This design was run with modified .lib files in place of the original ASAP7 PDK's. Gate delays, capacitances and power were changed (see the excerpt below), so these are not the results of the original ASAP7. The PDK's .lef, .gds and wire RC files are unchanged.

### src/rtl/bch_pkg.sv
// Shared constants, FSM state type and LFSR step function for the BCH demonstrator.
package bch_pkg;

  localparam int          CW_WIDTH          = 14;
  localparam int          DATA_WIDTH        = 8;
  localparam logic [5:0]  BCH_GENERATOR     = 6'b100101;
  localparam logic [15:0] LFSR_TAPS         = 16'hB400;
  localparam logic [15:0] LFSR_SEED_DEFAULT = 16'hACE1;

  typedef enum logic [1:0] {
    IDLE,
    INJECT,
    OUTPUT
  } inj_state_t;

  // Galois right-shift step: taps are folded in when the bit shifted out is 1.
  function automatic logic [15:0] lfsr_next(input logic [15:0] v);
    return (v >> 1) ^ (v[0] ? LFSR_TAPS : 16'h0000);
  endfunction

endpackage

### src/rtl/bch_lfsr16.sv
// 16-bit Galois LFSR with enable; an all-zero seed is replaced by 16'h0001 so the register never locks up.
module bch_lfsr16
  import bch_pkg::*;
(
  input  logic        clk,
  input  logic        rst,
  input  logic        en,
  input  logic [15:0] seed,
  output logic [15:0] value
);

  logic [15:0] r_value;
  logic [15:0] w_seed;

  assign w_seed = (seed == 16'h0000) ? 16'h0001 : seed;

  always_ff @(posedge clk) begin
    if (rst) begin
      r_value <= w_seed;
    end else if (en) begin
      r_value <= lfsr_next(r_value);
    end
  end

  assign value = r_value;

endmodule

### src/rtl/bch_error_injector.sv
// Channel model: flips a clamped number of distinct LFSR-chosen bits in a codeword.
// Optional saturating statistics outputs are enabled by defining BCH_ERR_STATS_EN.
module bch_error_injector
  import bch_pkg::*;
#(
  parameter int          CW_WIDTH   = 14,
  parameter int          POS_W      = 4,
  parameter int          MAX_ERRORS = 3,
  parameter logic [15:0] LFSR_SEED  = LFSR_SEED_DEFAULT
) (
  input  logic                clk,
  input  logic                rst,
  input  logic                s_valid,
  output logic                s_ready,
  input  logic [CW_WIDTH-1:0] s_codeword,
  input  logic [7:0]          num_errors,
  output logic                m_valid,
  input  logic                m_ready,
  output logic [CW_WIDTH-1:0] m_codeword,
  output logic [CW_WIDTH-1:0] m_error_mask,
  output logic                busy
`ifdef BCH_ERR_STATS_EN
  ,
  output logic [15:0]         stat_words,
  output logic [15:0]         stat_bits
`endif
);

  localparam int             LP_CAND_W = 2 ** POS_W;
  localparam logic [POS_W:0] LP_CW     = (POS_W + 1)'(CW_WIDTH);
  localparam logic [7:0]     LP_LIMIT  = (MAX_ERRORS < CW_WIDTH) ? 8'(MAX_ERRORS) : 8'(CW_WIDTH);

  function automatic logic [7:0] clamp_errors(input logic [7:0] n);
    return (n > LP_LIMIT) ? LP_LIMIT : n;
  endfunction

  inj_state_t            r_state;
  inj_state_t            w_state_nxt;
  logic [CW_WIDTH-1:0]   r_cw;
  logic [CW_WIDTH-1:0]   r_mask;
  logic [7:0]            r_errs_left;
  logic [15:0]           w_lfsr;
  logic                  w_lfsr_en;
  logic                  w_accept;
  logic                  w_out_hs;
  logic                  w_cand_ok;
  logic [POS_W-1:0]      w_cand;
  logic [LP_CAND_W-1:0]  w_mask_ext;
  logic [CW_WIDTH-1:0]   w_hit;

  bch_lfsr16 u_lfsr (
    .clk   (clk),
    .rst   (rst),
    .en    (w_lfsr_en),
    .seed  (LFSR_SEED),
    .value (w_lfsr)
  );

  always_ff @(posedge clk) begin
    if (rst) begin
      r_state <= IDLE;
    end else begin
      r_state <= w_state_nxt;
    end
  end

  always_comb begin
    w_state_nxt = r_state;
    s_ready     = 1'b0;
    m_valid     = 1'b0;
    busy        = 1'b1;
    w_lfsr_en   = 1'b0;
    case (r_state)
      IDLE: begin
        s_ready = 1'b1;
        busy    = 1'b0;
        if (s_valid) begin
          w_state_nxt = INJECT;
        end
      end
      INJECT: begin
        if (r_errs_left == 8'd0) begin
          w_state_nxt = OUTPUT;
        end else begin
          w_lfsr_en = 1'b1;
        end
      end
      OUTPUT: begin
        m_valid = 1'b1;
        if (m_ready) begin
          w_state_nxt = IDLE;
        end
      end
      default: begin
        w_state_nxt = IDLE;
      end
    endcase
  end

  assign w_accept = s_valid && s_ready;
  assign w_out_hs = m_valid && m_ready;

  // Candidate comes from the low LFSR bits; values past the codeword or already flipped are retried.
  assign w_cand     = POS_W'(w_lfsr);
  assign w_mask_ext = LP_CAND_W'(r_mask);
  assign w_cand_ok  = ({1'b0, w_cand} < LP_CW) && !w_mask_ext[w_cand];
  assign w_hit      = CW_WIDTH'(1) << w_cand;

  always_ff @(posedge clk) begin
    if (rst) begin
      r_cw        <= '0;
      r_mask      <= '0;
      r_errs_left <= 8'd0;
    end else if (w_accept) begin
      r_cw        <= s_codeword;
      r_mask      <= '0;
      r_errs_left <= clamp_errors(num_errors);
    end else if (w_lfsr_en && w_cand_ok) begin
      r_mask      <= r_mask | w_hit;
      r_errs_left <= r_errs_left - 8'd1;
    end
  end

  assign m_codeword   = r_cw ^ r_mask;
  assign m_error_mask = r_mask;

`ifdef BCH_ERR_STATS_EN
  function automatic logic [15:0] popcount(input logic [CW_WIDTH-1:0] v);
    logic [15:0] cnt;
    cnt = 16'd0;
    for (int i = 0; i < CW_WIDTH; i++) begin
      cnt = cnt + 16'(v[i]);
    end
    return cnt;
  endfunction

  function automatic logic [15:0] sat_add16(input logic [15:0] a, input logic [15:0] b);
    logic [16:0] sum;
    sum = {1'b0, a} + {1'b0, b};
    return sum[16] ? 16'hFFFF : sum[15:0];
  endfunction

  logic [15:0] r_stat_words;
  logic [15:0] r_stat_bits;

  always_ff @(posedge clk) begin
    if (rst) begin
      r_stat_words <= 16'd0;
      r_stat_bits  <= 16'd0;
    end else if (w_out_hs) begin
      r_stat_words <= sat_add16(r_stat_words, 16'd1);
      r_stat_bits  <= sat_add16(r_stat_bits, popcount(r_mask));
    end
  end

  assign stat_words = r_stat_words;
  assign stat_bits  = r_stat_bits;
`endif

endmodule

### config.mk
export PLATFORM = asap7
export DESIGN_NAME = bch_error_injector
export DESIGN_NICKNAME = d
export VERILOG_FILES = /design/src/rtl/bch_pkg.sv /design/src/rtl/bch_lfsr16.sv /design/src/rtl/bch_error_injector.sv
export SDC_FILE = /design/constraint.sdc
export NUM_CORES = 1
export LEC_CHECK = 0
export ABC_AREA = 1
export BUFFER_PORTS_ARGS = -buffer_cell BUFx4_ASAP7_75t_R
export CORE_MARGIN = 0.5
export CORE_UTILIZATION = 30
export CORNER = WC
export DETAILED_ROUTE_END_ITERATION = 8
export GPL_ROUTABILITY_DRIVEN = 0
export PLACE_DENSITY = 0.6
export SLEW_MARGIN = 20
export SYNTH_ARGS = -nofsm -noshare
export SYNTH_HDL_FRONTEND = slang
export SYNTH_SLANG_ARGS = --single-unit
export WC_NLDM_LIB_FILES = /design/modified/asap7sc7p5t_AO_RVT_SS_nldm_211120.lib /design/modified/asap7sc7p5t_INVBUF_RVT_SS_nldm_220122.lib /design/modified/asap7sc7p5t_OA_RVT_SS_nldm_211120.lib /design/modified/asap7sc7p5t_SIMPLE_RVT_SS_nldm_211120.lib /design/modified/asap7sc7p5t_SEQ_RVT_SS_nldm_220123.lib
### constraint.sdc
# times in ps, capacitances in fF
create_clock -name clk -period 590 [get_ports clk]
set_clock_uncertainty 10 [all_clocks]
set_input_delay 118 -clock clk [delete_from_list [all_inputs] [get_ports clk]]
set_output_delay 118 -clock clk [all_outputs]
set_load 0.5 [all_outputs]
### asap7_excerpts/config.mk
# Some lines of asap7/config.mk
# A value set with ?= is a default, which the design's own settings replace.
export DONT_USE_CELLS          = *x1p*_ASAP7* *xp*_ASAP7*
export DONT_USE_CELLS          += SDF* ICG*
export IO_PLACER_H             ?= M4
export IO_PLACER_V             ?= M5
export PLACE_DENSITY ?= 0.60
export MIN_ROUTING_LAYER       ?= M2
export MIN_CLK_ROUTING_LAYER   ?= M4
export MAX_ROUTING_LAYER       ?= M7
### asap7_excerpts/tech.lef
# Some lines of asap7/lef/asap7_tech_1x_201209.lef
LAYER M1
  TYPE ROUTING ;
  DIRECTION VERTICAL ;
  PITCH 0.036 ;
  WIDTH 0.018 ;
END M1
LAYER M2
  TYPE ROUTING ;
  DIRECTION HORIZONTAL ;
  WIDTH 0.018 ;
  PITCH 0.045 0.036 ;
END M2
LAYER M3
  TYPE ROUTING ;
  DIRECTION VERTICAL ;
  PITCH 0.036 ;
  WIDTH 0.018 ;
END M3
LAYER M4
  TYPE ROUTING ;
  DIRECTION HORIZONTAL ;
  PITCH 0.048 ;
  WIDTH 0.024 ;
END M4
LAYER M5
  TYPE ROUTING ;
  DIRECTION VERTICAL ;
  PITCH 0.048 ;
  WIDTH 0.024 ;
END M5
LAYER M6
  TYPE ROUTING ;
  DIRECTION HORIZONTAL ;
  PITCH 0.064 ;
  WIDTH 0.032 ;
END M6
LAYER M7
  TYPE ROUTING ;
  DIRECTION VERTICAL ;
  PITCH 0.064 ;
  WIDTH 0.032 ;
  TYPE ROUTING ;
  DIRECTION VERTICAL ;
END M7
# Some lines of asap7/lef/asap7sc7p5t_28_R_1x_220121a.lef
SITE asap7sc7p5t
  CLASS CORE ;
  SIZE 0.054 BY 0.270 ;
END asap7sc7p5t
### asap7_excerpts/setRC.tcl
# Some lines of asap7/setRC.tcl
# kohm/um and fF/um, for estimates until the routed wires are extracted.
set_layer_rc -layer M2 -resistance 4.62311E-02 -capacitance 1.84542E-01
set_layer_rc -layer M3 -resistance 3.63251E-02 -capacitance 1.53955E-01
set_layer_rc -layer M4 -resistance 2.03083E-02 -capacitance 1.89434E-01
set_layer_rc -layer M5 -resistance 1.93005E-02 -capacitance 1.71593E-01
set_layer_rc -layer M6 -resistance 1.18619E-02 -capacitance 1.76146E-01
set_layer_rc -layer M7 -resistance 1.25311E-02 -capacitance 1.47030E-01
set_wire_rc -signal -resistance 3.23151E-02 -capacitance 1.73323E-01
set_wire_rc -clock -resistance 5.13971E-02 -capacitance 1.44549E-01
### asap7_excerpts/modified/cells.lib
/* Modified .lib (not the original ASAP7 values) */
/* An excerpt, not the whole library; the values are the modified ones that the flow read. It holds,
   for a selection of cell families, the type with the most instances after synthesis (run 1). It
   also covers part of the worst setup path after synthesis (run 1). Delay tables are given for some
   arcs of that path, cut to the rows and columns near its slews and loads. Where several tables fit
   an arc's edges, the slowest sets its delay; tables that set no delay on this path are left out.
   The other tables are samples, cut to their first index points. Units and nominal conditions, the
   same in each file, are given once. Everything else is left out. */
/* /design/modified/asap7sc7p5t_AO_RVT_SS_nldm_211120.lib (modified) */
library (asap7sc7p5t_AO_RVT_SS_nldm_211120) {
  delay_model : table_lookup;
  capacitive_load_unit (1,ff);
  leakage_power_unit : "1pW";
  time_unit : "1ps";
  voltage_unit : "1V";
  nom_voltage : 0.63;
  lu_table_template (delay_template_7x7_x1) {
    variable_1 : input_net_transition;
    variable_2 : total_output_net_capacitance;
  }
  power_lut_template (power_template_7x7_x1) {
    variable_1 : input_transition_time;
    variable_2 : total_output_net_capacitance;
  }
  cell (AOI21x1_ASAP7_75t_R) {
    area : 0.11664;
    leakage_power () {
      value : 1627.89;
    }
    pin (Y) {
      direction : output;
      function : "(!A1 * !B) + (!A2 * !B)";
      max_capacitance : 23.04;
      timing () {
        related_pin : "A1";
        timing_sense : negative_unate;
        timing_type : combinational;
        cell_fall (delay_template_7x7_x1) {
          index_1 ("10, 20");
          index_2 ("0.72, 1.44, 2.88");
          values ( \
            "7.47046, 9.38253, 13.1929", \
            "9.42684, 11.3802, 15.0571" \
          );
        }
      }
      internal_power () {
        related_pin : "B";
        when : "(!A1 * !A2)";
        rise_power (power_template_7x7_x1) {
          index_1 ("5, 10");
          index_2 ("0.36, 0.72, 1.44");
          values ( \
            "0.164535, 0.166549, 0.168509", \
            "0.161699, 0.162768, 0.165541" \
          );
        }
      }
    }
    pin (A1) {
      direction : input;
      capacitance : 1.08092;
    }
    pin (A2) {
      direction : input;
      capacitance : 0.92962;
    }
    pin (B) {
      direction : input;
      capacitance : 1.11967;
    }
  }
}
/* /design/modified/asap7sc7p5t_INVBUF_RVT_SS_nldm_220122.lib (modified) */
library (asap7sc7p5t_INVBUF_RVT_SS_nldm_211120) {
  lu_table_template (delay_template_7x7_x1) {
    variable_1 : input_net_transition;
    variable_2 : total_output_net_capacitance;
  }
  cell (BUFx2_ASAP7_75t_R) {
    area : 0.0729;
    leakage_power () {
      value : 1584.16;
    }
    pin (Y) {
      direction : output;
      function : "A";
      max_capacitance : 92.16;
    }
    pin (A) {
      direction : input;
      capacitance : 0.63819;
    }
  }
  cell (BUFx6f_ASAP7_75t_R) {
    area : 0.1458;
    pin (Y) {
      direction : output;
      function : "A";
      max_capacitance : 184.32;
      timing () {
        related_pin : "A";
        timing_sense : positive_unate;
        timing_type : combinational;
        cell_rise (delay_template_7x7_x1) {
          index_1 ("80, 160");
          index_2 ("5.76, 11.52");
          values ( \
            "27.0751, 31.1199", \
            "34.9861, 39.1535" \
          );
        }
      }
    }
    pin (A) {
      direction : input;
      capacitance : 1.41024;
    }
  }
  cell (INVx1_ASAP7_75t_R) {
    area : 0.04374;
    leakage_power () {
      value : 657.657;
    }
    pin (Y) {
      direction : output;
      function : "!A";
      max_capacitance : 46.08;
    }
    pin (A) {
      direction : input;
      capacitance : 0.769759;
    }
  }
  cell (INVx3_ASAP7_75t_R) {
    area : 0.0729;
    pin (Y) {
      direction : output;
      function : "!A";
      max_capacitance : 92.16;
      timing () {
        related_pin : "A";
        timing_sense : negative_unate;
        timing_type : combinational;
        cell_rise (delay_template_7x7_x1) {
          index_1 ("40, 80, 160, 320");
          index_2 ("5.76, 11.52");
          values ( \
            "25.2564, 35.8612", \
            "34.0464, 47.8714", \
            "45.5498, 64.9291", \
            "60.2384, 87.3146" \
          );
        }
      }
    }
    pin (A) {
      direction : input;
      capacitance : 2.18409;
    }
  }
}
/* /design/modified/asap7sc7p5t_OA_RVT_SS_nldm_211120.lib (modified) */
library (asap7sc7p5t_OA_RVT_SS_nldm_211120) {
  lu_table_template (delay_template_7x7_x1) {
    variable_1 : input_net_transition;
    variable_2 : total_output_net_capacitance;
  }
  cell (OA211x2_ASAP7_75t_R) {
    area : 0.11664;
    leakage_power () {
      value : 1908.01;
    }
    pin (Y) {
      direction : output;
      function : "(A1 * B * C) + (A2 * B * C)";
      max_capacitance : 92.16;
    }
    pin (A1) {
      direction : input;
      capacitance : 0.556597;
    }
    pin (A2) {
      direction : input;
      capacitance : 0.592126;
    }
    pin (B) {
      direction : input;
      capacitance : 0.448879;
    }
    pin (C) {
      direction : input;
      capacitance : 0.461442;
    }
  }
  cell (OAI21x1_ASAP7_75t_R) {
    area : 0.11664;
    pin (Y) {
      direction : output;
      function : "(!A1 * !A2) + (!B)";
      max_capacitance : 46.08;
      timing () {
        related_pin : "B";
        timing_sense : negative_unate;
        timing_type : combinational;
        when : "(!A1 * A2)";
        cell_fall (delay_template_7x7_x1) {
          index_1 ("20, 40");
          index_2 ("0.72, 1.44");
          values ( \
            "10.0955, 12.1655", \
            "13.169, 15.87" \
          );
        }
      }
    }
    pin (A1) {
      direction : input;
      capacitance : 1.26474;
    }
    pin (A2) {
      direction : input;
      capacitance : 1.07547;
    }
    pin (B) {
      direction : input;
      capacitance : 1.4361;
    }
  }
}
/* /design/modified/asap7sc7p5t_SIMPLE_RVT_SS_nldm_211120.lib (modified) */
library (asap7sc7p5t_SIMPLE_RVT_SS_nldm_211120) {
  lu_table_template (delay_template_7x7_x1) {
    variable_1 : input_net_transition;
    variable_2 : total_output_net_capacitance;
  }
  power_lut_template (power_template_7x7_x1) {
    variable_1 : input_transition_time;
    variable_2 : total_output_net_capacitance;
  }
  cell (AND2x2_ASAP7_75t_R) {
    area : 0.08748;
    leakage_power () {
      value : 2303.63;
    }
    pin (Y) {
      direction : output;
      function : "(A * B)";
      max_capacitance : 92.16;
      timing () {
        related_pin : "A";
        timing_sense : positive_unate;
        timing_type : combinational;
        cell_rise (delay_template_7x7_x1) {
          index_1 ("5, 10");
          index_2 ("1.44, 2.88, 5.76");
          values ( \
            "26.0651, 31.2914, 40.4966", \
            "27.3786, 32.6023, 41.8139" \
          );
        }
      }
    }
    pin (A) {
      direction : input;
      capacitance : 0.54147;
    }
    pin (B) {
      direction : input;
      capacitance : 0.593369;
    }
  }
  cell (NAND2x1_ASAP7_75t_R) {
    area : 0.08748;
    leakage_power () {
      value : 815.92;
    }
    pin (Y) {
      direction : output;
      function : "(!A) + (!B)";
      max_capacitance : 46.08;
      timing () {
        related_pin : "A";
        timing_sense : negative_unate;
        timing_type : combinational;
        cell_rise (delay_template_7x7_x1) {
          index_1 ("5, 10");
          index_2 ("0.72, 1.44, 2.88");
          values ( \
            "9.20868, 12.1286, 17.8455", \
            "10.2202, 13.1652, 18.9058" \
          );
        }
      }
      internal_power () {
        related_pin : "B";
        rise_power (power_template_7x7_x1) {
          index_1 ("5, 10, 20");
          index_2 ("0.72, 1.44, 2.88");
          values ( \
            "0.230703, 0.237919, 0.243168", \
            "0.221228, 0.230263, 0.236521", \
            "0.21387, 0.218744, 0.227867" \
          );
        }
      }
    }
    pin (A) {
      direction : input;
      capacitance : 1.00814;
    }
    pin (B) {
      direction : input;
      capacitance : 1.00764;
    }
  }
  cell (NOR2x1_ASAP7_75t_R) {
    area : 0.08748;
    leakage_power () {
      value : 1460.73;
    }
    pin (Y) {
      direction : output;
      function : "(!A * !B)";
      max_capacitance : 46.08;
      timing () {
        related_pin : "B";
        timing_sense : negative_unate;
        timing_type : combinational;
        cell_fall (delay_template_7x7_x1) {
          index_1 ("40, 80");
          index_2 ("1.44, 2.88");
          values ( \
            "22.1895, 29.1795", \
            "30.2898, 39.8823" \
          );
        }
      }
    }
    pin (A) {
      direction : input;
      capacitance : 1.07183;
    }
    pin (B) {
      direction : input;
      capacitance : 1.08945;
    }
  }
  cell (XOR2x2_ASAP7_75t_R) {
    area : 0.16038;
    leakage_power () {
      value : 2764.89;
    }
    pin (Y) {
      direction : output;
      function : "(A * !B) + (!A * B)";
      max_capacitance : 92.16;
      timing () {
        related_pin : "A";
        timing_sense : positive_unate;
        timing_type : combinational;
        when : "!B";
        cell_rise (delay_template_7x7_x1) {
          index_1 ("5, 10, 20");
          index_2 ("1.44, 2.88, 5.76");
          values ( \
            "36.6082, 43.3746, 55.0331", \
            "38.2224, 44.9743, 56.6246", \
            "41.0031, 47.7548, 59.3864" \
          );
        }
      }
    }
    pin (A) {
      direction : input;
      capacitance : 1.07601;
    }
    pin (B) {
      direction : input;
      capacitance : 1.14447;
    }
  }
}
/* /design/modified/asap7sc7p5t_SEQ_RVT_SS_nldm_220123.lib (modified) */
library (asap7sc7p5t_SEQ_RVT_SS_nldm_220123) {
  lu_table_template (delay_template_7x7) {
    variable_1 : input_net_transition;
    variable_2 : total_output_net_capacitance;
  }
  power_lut_template (passive_power_template_7x1) {
    variable_1 : input_transition_time;
  }
  cell (DFFHQNx1_ASAP7_75t_R) {
    area : 0.2916;
    leakage_power () {
      value : 2487.11;
    }
    pin (QN) {
      direction : output;
      function : "IQN";
      max_capacitance : 46.08;
      timing () {
        related_pin : "CLK";
        timing_sense : non_unate;
        timing_type : rising_edge;
        cell_fall (delay_template_7x7) {
          index_1 ("5, 10");
          index_2 ("2.88, 5.76, 11.52");
          values ( \
            "94.8459, 114.837, 147.596", \
            "96.7587, 116.756, 149.51" \
          );
        }
      }
    }
    pin (CLK) {
      direction : input;
      capacitance : 0.504701;
      internal_power () {
        when : "(!D * !QN)";
        fall_power (passive_power_template_7x1) {
          index_1 ("5, 10, 20");
          values ( \
            "0.676953, 0.673798, 0.667653" \
          );
        }
      }
    }
    pin (D) {
      direction : input;
      capacitance : 0.59294;
    }
    ff (IQN,IQNN) {
      clocked_on : "CLK";
      next_state : "!D";
    }
  }
}
Results with the modified .lib:
---- After elaboration in Yosys (flattened, before gate mapping) ----
Index checks and enable logic that the tools add are counted.
W data, S select, Z words.
storage, ports and cells
  register bits after elaboration ......... 54
  bits of input ports ..................... 26
  output and inout port bits .............. 31
  word-level logic and storage cells ...... 42
operators by class
  add/sub/neg operators ................... 1
  magnitude comparators ................... 3
  eq/ne operators ......................... 5
  shifts and indexed selects .............. 1
  multiplexer cells ....................... 15
  bitwise gates (word level) .............. 3
  reduce and logical (&&, ||, !) cells .... 9
operator list
  kind                    count
  $mux W8                 3
  $mux W16                1
  $xor A15 B16 Y16        1
  $or A14 B14 Y14         1
  $shl A1 B4 Y14 const A  1
  $xor A14 B14 Y14        1
  $gt A8 B2 Y1 const B    1
  $logic_not A8 Y1        1
  $sub A8 B1 Y8 const B   1
  $mux W1                 6
  $mux W2                 3
  $ne A2 B2 Y1 const B    3
  $pmux W2 S3             1
  $lt A4 B5 Y1 const B    1
  $bmux W1 S4             1
  $lt A4 B4 Y1 const B    1
  $logic_and A1 B1 Y1     3
  $reduce_and A3 Y1       1
  $eq A2 B1 Y1 const B    1
  $eq A2 B2 Y1 const B    1
  $logic_not A2 Y1        1
  $reduce_bool A2 Y1      1
  $reduce_or A2 Y1        1
  $logic_not A1 Y1        1

---- Longest topological paths before layout ----
Gate-level depths: netlist (run 1).
  depth after elaboration ................. 7
  mapped depth ............................ 9
  gate-level depth less buffers ........... 9

---- Hierarchy ----
From an unflattened synthesis (run 1), not the netlist that was laid out.
unflattened totals
  cell total of the unflattened synthesis .. 392
  area total of the unflattened synthesis .. 47.327 µm²
modules (own cells, without submodules)
  module              times used  cells each  area an instance (µm²)  sequential area each (µm²)
  bch_error_injector  1           299         35.604                  11.081
  bch_lfsr16          1           93          11.722                  4.666

---- Worst setup path after synthesis (run 1) ----
OpenSTA, ideal clock, no wires.
  path type ............................... reg2reg
  from .................................... register u_lfsr.r_value[0] (netlist: u_lfsr.value[0])
  to ...................................... register r_errs_left[4]
  library setup time ...................... 30.0 ps
  data arrival time ....................... 311.8 ps
  data required time ...................... 550.0 ps
  slack ................................... 238.2 ps
  stages on the path, launching flop included .. 9
  buffers on the path ..................... 1
  clock period less this slack ............ 351.8 ps
  cells stage by stage .................... DFFHQNx1 > INVx3 > NOR2x1 > AOI21x1 > AOI21x1 > AOI211x1 > BUFx6f > OAI21x1 > AOI21x1
between the ends
  longest elaborated chain between the ends .. 6
  elaborated cells on any way between the ends .. 7
  classes of those cells .................. order compare: 1; mux: 2; reduce/logical: 4
ends and longest elaborated chain
  item                                   RTL line                   source
  from (decl)                            bch_lfsr16.sv:12           logic [15:0] r_value;
  from (signal assigned)                 bch_lfsr16.sv:19           r_value <= w_seed;
  from (signal assigned)                 bch_lfsr16.sv:21           r_value <= lfsr_next(r_value);
  $bmux W1 S4                            bch_error_injector.sv:106  assign w_cand_ok = ({1'b0, w_cand} < LP_CW) && !w_mask_ext[w_cand];
  $mux W1 (not written as such)          bch_error_injector.sv:106
  $logic_not A1 Y1                       bch_error_injector.sv:106
  $logic_and A1 B1 Y1 *                  bch_error_injector.sv:106
  $logic_and A1 B1 Y1 *                  bch_error_injector.sv:118  end else if (w_lfsr_en && w_cand_ok) begin
  $reduce_bool A2 Y1 (no source line) *  -
  to (signal assigned)                   bch_error_injector.sv:117  r_errs_left <= clamp_errors(num_errors);
  to (signal assigned)                   bch_error_injector.sv:120  r_errs_left <= r_errs_left - 8'd1;
  to (decl)                              bch_error_injector.sv:41   logic [7:0] r_errs_left;
Mark *: on every way between the ends. The rest lies on a longest branch, timed or not. The select of a mux whose other input is x is not followed.
A chain may end at the register's enable or synchronous reset.

---- Worst setup path after layout (run 1) ----
  from .................................... register r_errs_left[0]
  to ...................................... register u_lfsr.r_value[15] (netlist: u_lfsr.value[15])
between the ends
  longest elaborated chain between the ends .. 3
ends and longest elaborated chain
  item              RTL line                  source
  $logic_not A8 Y1  bch_error_injector.sv:82  if (r_errs_left == 8'd0) begin
  $mux W1           bch_error_injector.sv:82
  $mux W1           bch_error_injector.sv:73  case (r_state)
Every way passes these cells.

---- Use of the excerpt's cells after synthesis (run 1) ----
cells by type
  cell              count  area (µm²)
  NAND2x1           57     4.986
  DFFHQNx1          54     15.746
  INVx1             37     1.618
  AOI21x1           36     4.199
  XOR2x2            19     3.047
  OA211x2           15     1.750
  OAI21x1           15     1.750
  NOR2x1            15     1.312
  BUFx2             12     0.875
  AND2x2            4      0.350
  INVx3             3      0.219
  BUFx6f            1      0.146
  other types (12)  55     6.022
  all cells         323    42.020

---- Worst setup path after synthesis (run 1), arc by arc ----
OpenSTA, ideal clock, no wires.
launch
  path type ............................... reg2reg
  clock arrival at the launching flip-flop .. 0.0 ps
arc by arc
  cell      timing arc  edges       input transition (ps)  fanout  output load (fF)  cell delay (ps)  arrival at the output (ps)
  DFFHQNx1  CLK->QN     rise->fall  0.0                    5       5.82              113.2            113.2
  INVx3     A->Y        fall->rise  86.2                   9       7.78              39.9             153.2
  NOR2x1    B->Y        rise->fall  48.9                   3       2.46              29.4             182.5
  AOI21x1   A2->Y       fall->rise  30.8                   1       1.07              13.8             196.4
  AOI21x1   A1->Y       rise->fall  19.3                   2       1.73              12.0             208.4
  AOI211x1  A1->Y       fall->rise  14.9                   7       7.38              50.3             258.7
  BUFx6f    A->Y        rise->rise  98.7                   10      11.36             32.9             291.6
  OAI21x1   B->Y        rise->fall  20.8                   1       0.93              10.8             302.4
  AOI21x1   A2->Y       fall->rise  11.9                   1       0.59              9.4              311.8
at the end point
  data arrival time ....................... 311.8 ps
  data required time ...................... 550.0 ps
  slack ................................... 238.2 ps

Results with the modified .lib:
==> qor.yml, run 1 <==
run_status:
  outcome: "completed"
pwr:
  p_per_area_nw_per_um2: 5970
  p_leak_nw: 536
  ir_drop_uv: 1330
clock_network:
  clkTransAtPathRegs_ps: 29
  numCtsBuffers: 5
  hold_buffers: 0
  worstSkewPairLatency_ps: 52
  postCtsSetupRepairBufs: 0
  root_buffer: "BUFx4"
  clkSinkCount: 54
  h-tree-depth: 2
  clock_path_buffers: 2
  cts_tree: "done"
  cts_resized: 0
floorplan:
  io_pins: 57
  die_w_um: 12.8
  initial_utilization_pct: 30.7
  core_area_um2: 137
  die_area_um2: 165
  die_h_um: 12.8
  rows: 43
place:
  pre_cts_ws_ps: 170
  dp_hpwl_um: 555
  io_buffers: 56
global_route:
  grt_pass1_vias: 2669
  grt_overflow: 0
  grt_max_degree: 26
  grt_pass1_wl_um: 1240
  track_usage_pct: 5.88
detailed_routing:
  vias: 2754
  routedWlPerCell_um: 1.64
  routed_wl_um: 755
  antenna_left: 0
  routed_via_density: 5.99
  drtIter0Drc: 39
  drc: 0
  firstDrtPassIters: 3
finish:
  nets: 399
  diodes: 0
  layout_common_cells: "61 x BUFx4, 57 x NAND2x1, 54 x DFFHQNx1"
  drive_above_1_share_pct: 33.7
  final_common_cell: "BUFx4"
  syn_to_final_growth_pct: 18.6
  fillers: 674
sta:
  max_freq_mhz: 2350
  finalHoldViolCount: 0
  finalCritPeriodShare_pct: 72.2
  drv_slew: 0
  setup_viol_count_final: 0
  fin_ws_ps: 164
  fin_crit_ps: 426
  max_slew_margin_pct: 34.7
  worst-slew-pin-transition_ps: 209
  rsz0062_at_grt: "no"
  fin_tns_setup_ps: 0
synthesis:
  yosysSeqAreaShare_pct: 37.5
  syn_area_um2: 42.0
  synth_area_leader_cell: "DFFHQNx1"
  ys_warn_count: 1
  ys_seq_elements: 54
  avgSynthCellArea_um2: 0.130
  yosysTopAreaCellShare_pct: 37.5
  synth_area_leaders: "DFFHQNx1 37%, NAND2x1 12%, AOI21x1 10%, XOR2x2 7.3%, AO21x1 4.2%"
  synth_fp_nets: 349
  synthCells: 323
  synth.distinct_cells: 24
run:
  maxCapViolations: 0
worst_setup_path:
  cp_max_fo: 25
  r2r_setup_slack_ps: 164
  critPathRequiredTime_ps: 613
  arrival_ps: 449
  crit_type: "reg -> reg"
  worstSetupStartpointType: "register"
  crit_path_end_kind: "register"
worst_hold_path:
  hp-class: "reg -> reg"
-- routing by layer --
metal  wire (µm)  GRT usage [%]
M7             0              0
M6             0              0
M5            32           2.15
M4            42           1.79
M3           344           10.5
M2           335           14.5
-- path summary, 6_finish.rpt --
path | cells past startpoint | to | from
worst max-delay path | 7 | u_lfsr.value[15]$_SDFFE_PP1P_ | r_errs_left[0]$_SDFFE_PP0P_
worst max register to register | 7 | u_lfsr.value[15]$_SDFFE_PP1P_ | r_errs_left[0]$_SDFFE_PP0P_
worst min register to register | 1 | u_lfsr.value[3]$_SDFFE_PP0P_ | u_lfsr.value[4]$_SDFFE_PP0P_
worst min-delay path | 1 | u_lfsr.value[3]$_SDFFE_PP0P_ | u_lfsr.value[4]$_SDFFE_PP0P_
-- synth_stat cells --
cell type / count
NAND2x1: 57
DFFHQNx1: 54
INVx1: 37
AOI21x1: 36
AO21x1: 20
XOR2x2: 19
NOR2x1: 15
OA211x2: 15
OAI21x1: 15
BUFx2: 12
OA21x2: 11
NAND3x1: 8
AND2x2: 4
AOI211x1: 3
BUFx3: 3
INVx2: 3
INVx3: 3
AND3x1: 2
BUFx4f: 1
BUFx6f: 1
NAND2x2: 1
NOR2x2: 1
NOR3x1: 1
XNOR2x2: 1
-- area by class of cell --
| cell class | instances | area, µm² | share of cell area, % |
|---|---|---|---|
| sequential | 54 | 15.7 | 31.6 |
| tap | 86 | 2.51 | 5.03 |
| multi-input combinational | 209 | 22.9 | 45.9 |
| clock buffer | 5 | 0.510 | 1.02 |
| inverter | 43 | 2.01 | 4.04 |
| clock inverter | 3 | 0.190 | 0.380 |
| timing repair buffer | 60 | 6.01 | 12.1 |
-- metrics by stage --
| step | area [µm²] | power (mW) | hold slack, ps | std cells | util, % |
|---|---|---|---|---|---|
| 3_3_place_gp | 49.1 | 0.260 | 60.7 | 452 | 36.0 |
| 5_1_grt | 49.8 | 0.307 | 62.3 | 460 | 36.5 |
| 6_report | 49.8 | 0.298 | 59.5 | 460 | 36.5 |
| 4_1_cts | 49.8 | 0.300 | 60.4 | 460 | 36.5 |
| 3_5_place_dp | 49.1 | 0.260 | 62.1 | 452 | 36.0 |
| 2_1_floorplan | 42.0 | 0.246 | 59.9 | 323 | - |
-- cells by family (layout without fill, tap and decap cells) --
group / Yosys count / after routing / synth area share [%]
AND/OR/NAND/NOR: 89 / 89 / 20.4
AO/OA/AOI/OAI: 100 / 100 / 26.4
XOR/XNOR: 20 / 20 / 7.63
buffers and inverters: 60 / 111 / 8.12
flip-flops: 54 / 54 / 37.5
-- worst max-delay path, cell delays in order, from the launching register on --
cell      delay (ps)
DFFHQNx1         118
NAND2x2           20
NOR2x2            28
INVx2             14
OAI21x1           68
INVx2            101
OAI21x1           20
AO21x1            16
-- power breakdown --
group | internal, mW | switching, mW
logic | 0.0429 | 0.0473
registers | 0.152 | 0.0118
clock network | 0.0121 | 0.0306
-- state kept, by name (all words and copies together) (netlist names) --
| register | count |
|---|---|
| r_errs_left | 8 |
| u_lfsr.value | 16 |
| m_error_mask | 14 |
| r_cw | 14 |
| r_state | 2 |
Power figures use the tool's default switching activity.
==> run 2, diff against run 1 <==
Clock period 590 ps to 400 ps, I/O delays scaled along.
Results with the modified .lib:
==> run 2 against run 1 <==
Via count grew 0.80%. Cell count grew 1.3%. Wire length up 1.1%. Utilization increased by 0.67 points. Die area unchanged. Cell area is 1.8% higher. Sequential cell count did not move. Critical endpoint is now m_codeword[11].
==> qor.yml, run 2 (synthesized netlist as in run 1, its figures left out) <==
clock_network:
  clock_path_buffers: 2  # unchanged
  postCtsSetupRepairBufs: 0  # unchanged
  cts_resized: 0  # unchanged
  cts_tree: "done"
  root_buffer: "BUFx4"
  numCtsBuffers: 5  # unchanged
  hold_buffers: 0  # unchanged
  worstSkewPairLatency_ps: 52  # about the same
  clkTransAtPathRegs_ps: 30  # about the same
  clkSinkCount: 54  # unchanged
  h-tree-depth: 2  # unchanged
pwr:
  combPwrFrac_pct: 31.1  # +0.6 points
  fin_total_pwr_uw: 451  # +52%
  clkPwrFrac_pct: 16.0  # +1.7 points
  p_switching_uw: 133  # +48%
  p_seq_share_pct: 52.9  # -2.3 points
  ir_drop_uv: 1990  # +50%
  intPower_uw: 318  # +53%
  p_sw_share_pct: 29.4  # -0.74 points
  p_per_area_nw_per_um2: 8890  # +49%
  p_leak_nw: 557  # +4.0%
finish:
  diodes: 0  # unchanged
  nets: 405  # +1.5%
  register_area_um2: 15.7  # unchanged
  largest_register_ffs: 16  # unchanged
  layout_common_cells: "61 x BUFx4, 57 x NAND2x1, 54 x DFFHQNx1"
  fillers: 661  # -1.9%
  final_common_cell: "BUFx4"
  post-route-util_pct: 37.1  # +0.67 points
  stdcell_area_um2: 50.8  # +1.8%
  syn_to_final_growth_pct: 20.8
  drive_above_1_share_pct: 34.7  # +1.0 points
  multi_input_area_um2: 22.9  # unchanged
  stdcell_count: 466  # +1.3%
floorplan:
  die_h_um: 12.8  # unchanged
  core_area_um2: 137  # unchanged
  io_pins: 57  # unchanged
  die_w_um: 12.8  # unchanged
  die_area_um2: 165  # unchanged
  rows: 43  # unchanged
  initial_utilization_pct: 30.7  # unchanged
sta:
  hold_ws_ps: 33.7  # -25.8 ps
  fin_ws_ps: 45.4  # -119 ps
  fin_crit_ps: 355
  drv_slew: 0  # unchanged
  max_slew_margin_pct: 38.4  # +3.7 points
  setup_viol_count_final: 0  # unchanged
  rsz0062_at_grt: "no"
  finalCritPeriodShare_pct: 88.7
  max_freq_mhz: 2820
  worst-slew-pin-transition_ps: 197  # -11.9 ps
  finalHoldViolCount: 0  # unchanged
  fin_tns_setup_ps: 0  # unchanged
detailed_routing:
  routed_wl_um: 763  # +1.1%
  drc: 0  # unchanged
  antenna_left: 0  # unchanged
  routed_via_density: 5.96  # -0.50%
  wl_m4_um: 37  # -12%
  m2_length_um: 332  # -0.90%
  vias: 2776  # +0.80%
  drtIter0Drc: 41  # +5.1%
  firstDrtPassIters: 3  # unchanged
  routedWlPerCell_um: 1.64  # -0.24%
  m3_length_um: 360  # +4.7%
worst_setup_path:
  worstSetupStartpointType: "register"
  crit_path_end_kind: "output port"
  arrival_ps: 265  # -184 ps
  critPathRequiredTime_ps: 310  # -303 ps
  critPathSlowestCell: "DFFHQNx1"
  path_cells: "XOR2x2, BUFx4"
  crit_type: "reg -> out"
  cp_max_fo: 4  # -84%
  max_stage_delay_ps: 119  # +2 ps
global_route:
  grt_pass1_wl_um: 1250  # +0.97%
  track_usage_pct: 5.91  # +0.031 points
  grt_max_degree: 32  # +23%
  grt_overflow: 0  # unchanged
  grt_pass1_vias: 2818  # +5.6%
place:
  place_area_um2: 49.8  # +1.4%
  dp_hpwl_um: 566  # +2.0%
  io_buffers: 56  # unchanged
  pre_cts_ws_ps: 64.4  # -105 ps
  dp_cells: 458  # +1.3%
run_status:
  outcome: "completed"
worst_hold_path:
  hp-class: "in -> reg"
run:
  maxCapViolations: 0  # unchanged
run 2: cell types whose count changed in the layout (fill, tap and decap cells not counted):
cell / previous run / this run
BUFx8: 0 / 2
BUFx2: 4 / 6
BUFx6f: 0 / 3
INVx2: 5 / 3
INVx4: 0 / 1
BUFx3: 0 / 1
INVx3: 4 / 3
run 2: final timing paths:
check                                              startpoint                       endpoint  slack, ps  cells past startpoint
worst min register to register   u_lfsr.value[4]$_SDFFE_PP0P_   u_lfsr.value[3]$_SDFFE_PP0P_         63                      1
worst max register to register    r_errs_left[0]$_SDFFE_PP0P_  m_error_mask[12]$_SDFFE_PP0P_         67                      8
worst min-delay path                                      rst    r_errs_left[0]$_SDFFE_PP0P_         34                      2
worst max-delay path            m_error_mask[11]$_SDFFE_PP0P_                 m_codeword[11]         45                      2
run 2: metal layers:
layer  track usage (%)  share of wire, %  vias up
M1                   -                 -     1149
M2                13.8                44     1482
M3                11.4                47      100
M4                1.49               4.8       45
M5                2.20               4.2        0
M6                   0                 0        0
M7                   0                 0        -
run 2: critical path: cells and delay by family, from the launching register on:
family | cells | cell delay [ps]
flip-flops | 1 | 119
XOR/XNOR | 1 | 73
buffers and inverters | 1 | 20
run 2: power groups by stage:
stage / combinational, mW / sequential [mW] / clock, mW
2_1_floorplan: 0.118 / 0.245 / 0
6_report: 0.140 / 0.239 / 0.0722
5_1_grt: 0.147 / 0.240 / 0.0779
4_1_cts: 0.141 / 0.239 / 0.0743
3_3_place_gp: 0.141 / 0.246 / 0
3_5_place_dp: 0.141 / 0.246 / 0
run 2: cell type report:
type / count / share of cell area (%)
timing repair buffer: 66 / 13.2
multi-input combinational: 209 / 45.0
tap: 86 / 4.94
clock buffer: 7 / 1.69
clock inverter: 1 / 0.172
sequential: 54 / 31.0
inverter: 43 / 3.96
==> run 3, diff against run 2 <==
Settings changed: ABC_AREA 1 to 0.
Results with the modified .lib:
==> run 3 against run 2 <==
Non-clock buffer count grew 25. Register-to-register slack lost 59 ps. Utilization grew 1.1 points. Via count is essentially flat. Combinational power grew 27%. Clock-buffer cell count shrank 2. Global-route usage grew 0.24 points. Critical path depth grew 4. Die area shrank 6.8%. Fmax shrank 9.6%. Synthesized cell count shrank 9.6%.
==> qor.yml, run 3 <==
detailed_routing:
  routed_wl_um: 753  # -1.3%
  routedWlPerCell_um: 1.65  # +0.85%
  antenna_left: 0  # unchanged
  routed_via_density: 6.09  # +2.2%
  drc: 0  # unchanged
  drtIter0Drc: 63  # +54%
  m3_length_um: 354  # -1.7%
  firstDrtPassIters: 4  # +1
  wl_m4_um: 49  # +32%
  highest_layer: "M5"
  m2_length_um: 337  # +1.5%
  vias: 2777  # +0.036%
synthesis:
  avgSynthCellArea_um2: 0.133  # +2.4%
  synthFlopType: "DFFHQNx1"
  yosysTopAreaCellShare_pct: 40.5  # +3.0 points
  synthCells: 292  # -9.6%
  netlist_top_cells_count: "54 x DFFHQNx1, 53 x NAND2x1, 30 x OA211x2"
  async_flop_share_pct: 0  # unchanged
  ys_seq_elements: 54  # unchanged
  synth_area_leader_cell: "DFFHQNx1"
  yosysSeqAreaShare_pct: 40.5  # +3.0 points
  synth_area_leaders: "DFFHQNx1 40%, NAND2x1 12%, OA211x2 9.0%, XOR2x2 6.2%, OA21x2 3.4%"
  synth.most_common_cell: "DFFHQNx1"
  syn_area_um2: 38.9  # -7.4%
  ys_warn_count: 1  # unchanged
  synth_fp_nets: 318  # -8.9%
  synth.distinct_cells: 27  # +13%
worst_setup_path:
  reg2reg_from: "u_lfsr.value[0]$_SDFFE_PP1P_"
  r2r_setup_slack_ps: 8  # -59 ps
  worstSetupStartpointType: "register"
  startpoint: "u_lfsr.value[0]$_SDFFE_PP1P_"
  r2r_cells: 6  # -2
  arrival_ps: 413  # +148 ps
  cp_max_fo: 3  # -1
  crit_type: "reg -> reg"
  r2r_end: "m_error_mask[12]$_SDFFE_PP0P_"
  critPathRequiredTime_ps: 420  # +110 ps
  critPathCapture: "m_error_mask[12]$_SDFFE_PP0P_"
  crit_path_end_kind: "register"
finish:
  stdcell_area_um2: 49.1  # -3.2%
  largest_register_ffs: 16  # unchanged
  drive_above_1_share_pct: 48.1  # +13 points
  final_common_cell: "BUFx4"
  layout_common_cells: "61 x BUFx4, 54 x DFFHQNx1, 53 x NAND2x1"
  diodes: 0  # unchanged
  nets: 397  # -2.0%
  syn_to_final_growth_pct: 26.3
  fillers: 627  # -5.1%
  post-route-util_pct: 38.2  # +1.1 points
clock_network:
  hold_buffers: 0  # unchanged
  root_buffer: "BUFx4"
  postCtsSetupRepairBufs: 0  # unchanged
  h-tree-depth: 2  # unchanged
  clkTransAtPathRegs_ps: 32  # +2 ps
  numCtsBuffers: 5  # unchanged
  cts_tree: "done"
  clock_path_buffers: 2  # unchanged
  worstSkewPairLatency_ps: 53  # about the same
  clkSinkCount: 54  # unchanged
sta:
  fin_tns_setup_ps: 0  # unchanged
  finalCritPeriodShare_pct: 98.1  # +9.4 points
  setup_viol_count_final: 0  # unchanged
  max_freq_mhz: 2550  # -9.6%
  max_slew_margin_pct: 49.9  # +11 points
  fin_crit_ps: 392  # +37.7 ps
  worst-slew-pin-transition_ps: 160  # -36.8 ps
  rsz0062_at_grt: "no"
  finalHoldViolCount: 0  # unchanged
  drv_slew: 0  # unchanged
  fin_ws_ps: 7.71  # -37.7 ps
floorplan:
  initial_utilization_pct: 30.3  # -0.48 points
  rows: 42  # -2.3%
  io_pins: 57  # unchanged
  core_area_um2: 129  # -5.9%
  die_w_um: 12.4  # -3.5%
  die_area_um2: 153  # -6.8%
  die_h_um: 12.4  # -3.5%
global_route:
  grt_max_degree: 32  # unchanged
  grt_pass1_wl_um: 1220  # -2.1%
  grt_pass1_vias: 2618  # -7.1%
  grt_overflow: 0  # unchanged
  track_usage_pct: 6.15  # +0.24 points
pwr:
  fin_total_pwr_uw: 486  # +7.8%
  p_per_area_nw_per_um2: 9900  # +11%
  p_leak_nw: 574  # +3.1%
  ir_drop_uv: 2290  # +15%
place:
  io_buffers: 56  # unchanged
  pre_cts_ws_ps: -3.29  # -67.7 ps
  dp_hpwl_um: 561  # -0.78%
  place_area_um2: 48.4  # -2.9%
run_status:
  outcome: "completed"
worst_hold_path:
  hp-class: "in -> reg"
run:
  maxCapViolations: 0  # unchanged
==> run 3: how the worst min path moves through the flow <==
stage,from,endpoint,cells past startpoint
2_1_floorplan,r_errs_left[7]$_SDFFE_PP0P_,r_errs_left[7]$_SDFFE_PP0P_,1
5_1_grt,rst,r_state[1]$_SDFFE_PP0P_,2
4_1_cts,rst,r_state[1]$_SDFFE_PP0P_,2
6_report,rst,r_state[1]$_SDFFE_PP0P_,2
3_3_place_gp,r_errs_left[7]$_SDFFE_PP0P_,r_errs_left[7]$_SDFFE_PP0P_,1
3_5_place_dp,r_errs_left[7]$_SDFFE_PP0P_,r_errs_left[7]$_SDFFE_PP0P_,1
==> run 3: per-layer routing <==
| metal | vias up | track usage (%) |
|---|---|---|
| M7 | - | 0 |
| M6 | 0 | 0 |
| M5 | 0 | 1.17 |
| M3 | 133 | 12.0 |
| M2 | 1482 | 15.1 |
| M4 | 25 | 1.61 |
| M1 | 1137 | - |
==> run 3: metrics by stage <==
stage          hold WS, ps  std cells
4_1_cts               31.8        456
2_1_floorplan         69.9        292
6_report              31.7        456
3_3_place_gp          74.7        448
3_5_place_dp          74.1        448
5_1_grt               33.2        456
==> run 3: cell type report <==
type                            instances  area, µm²  area share, %
Multi-Input combinational cell        191       20.4           41.5
Sequential cell                        54       15.7           32.0
Timing Repair Buffer                   91       8.50           17.3
Tap cell                               84       2.45           4.99
Inverter                               28       1.30           2.64
Clock buffer                            5      0.510           1.04
Clock inverter                          3      0.233          0.475
==> run 3: critical path, cell delays in order, from the launching register on <==
cell      delay, ps
DFFHQNx1        105
BUFx2            26
OA211x2          33
OR4x1            68
OA211x2          43
OR5x1            74
AOI21x1          13
==> run 3: where the power goes <==
part | internal, mW | switching (mW)
combinational | 0.0933 | 0.0843
clock | 0.0189 | 0.0463
sequential | 0.230 | 0.0126
total | 0.343 | 0.143
==> run 3: kinds of logic (layout without fill, tap and decap cells) <==
| family | count (synthesis) | after routing | synth area share, % |
|---|---|---|---|
| AND/OR/NAND/NOR | 97 | 97 | 22.8 |
| AO/OA/AOI/OAI | 74 | 74 | 21.4 |
| flip-flops | 54 | 54 | 40.5 |
| buffers and inverters | 47 | 127 | 7.12 |
| XOR/XNOR | 20 | 20 | 8.24 |
==> run 3: repair_timing <==
| action | CTS | global route |
|---|---|---|
| hold endpoints to repair | 0 | 0 |
| pin swaps | 2 | 0 |
| resized for setup | 0 | 1 |
| setup endpoints to repair | 2 | 1 |
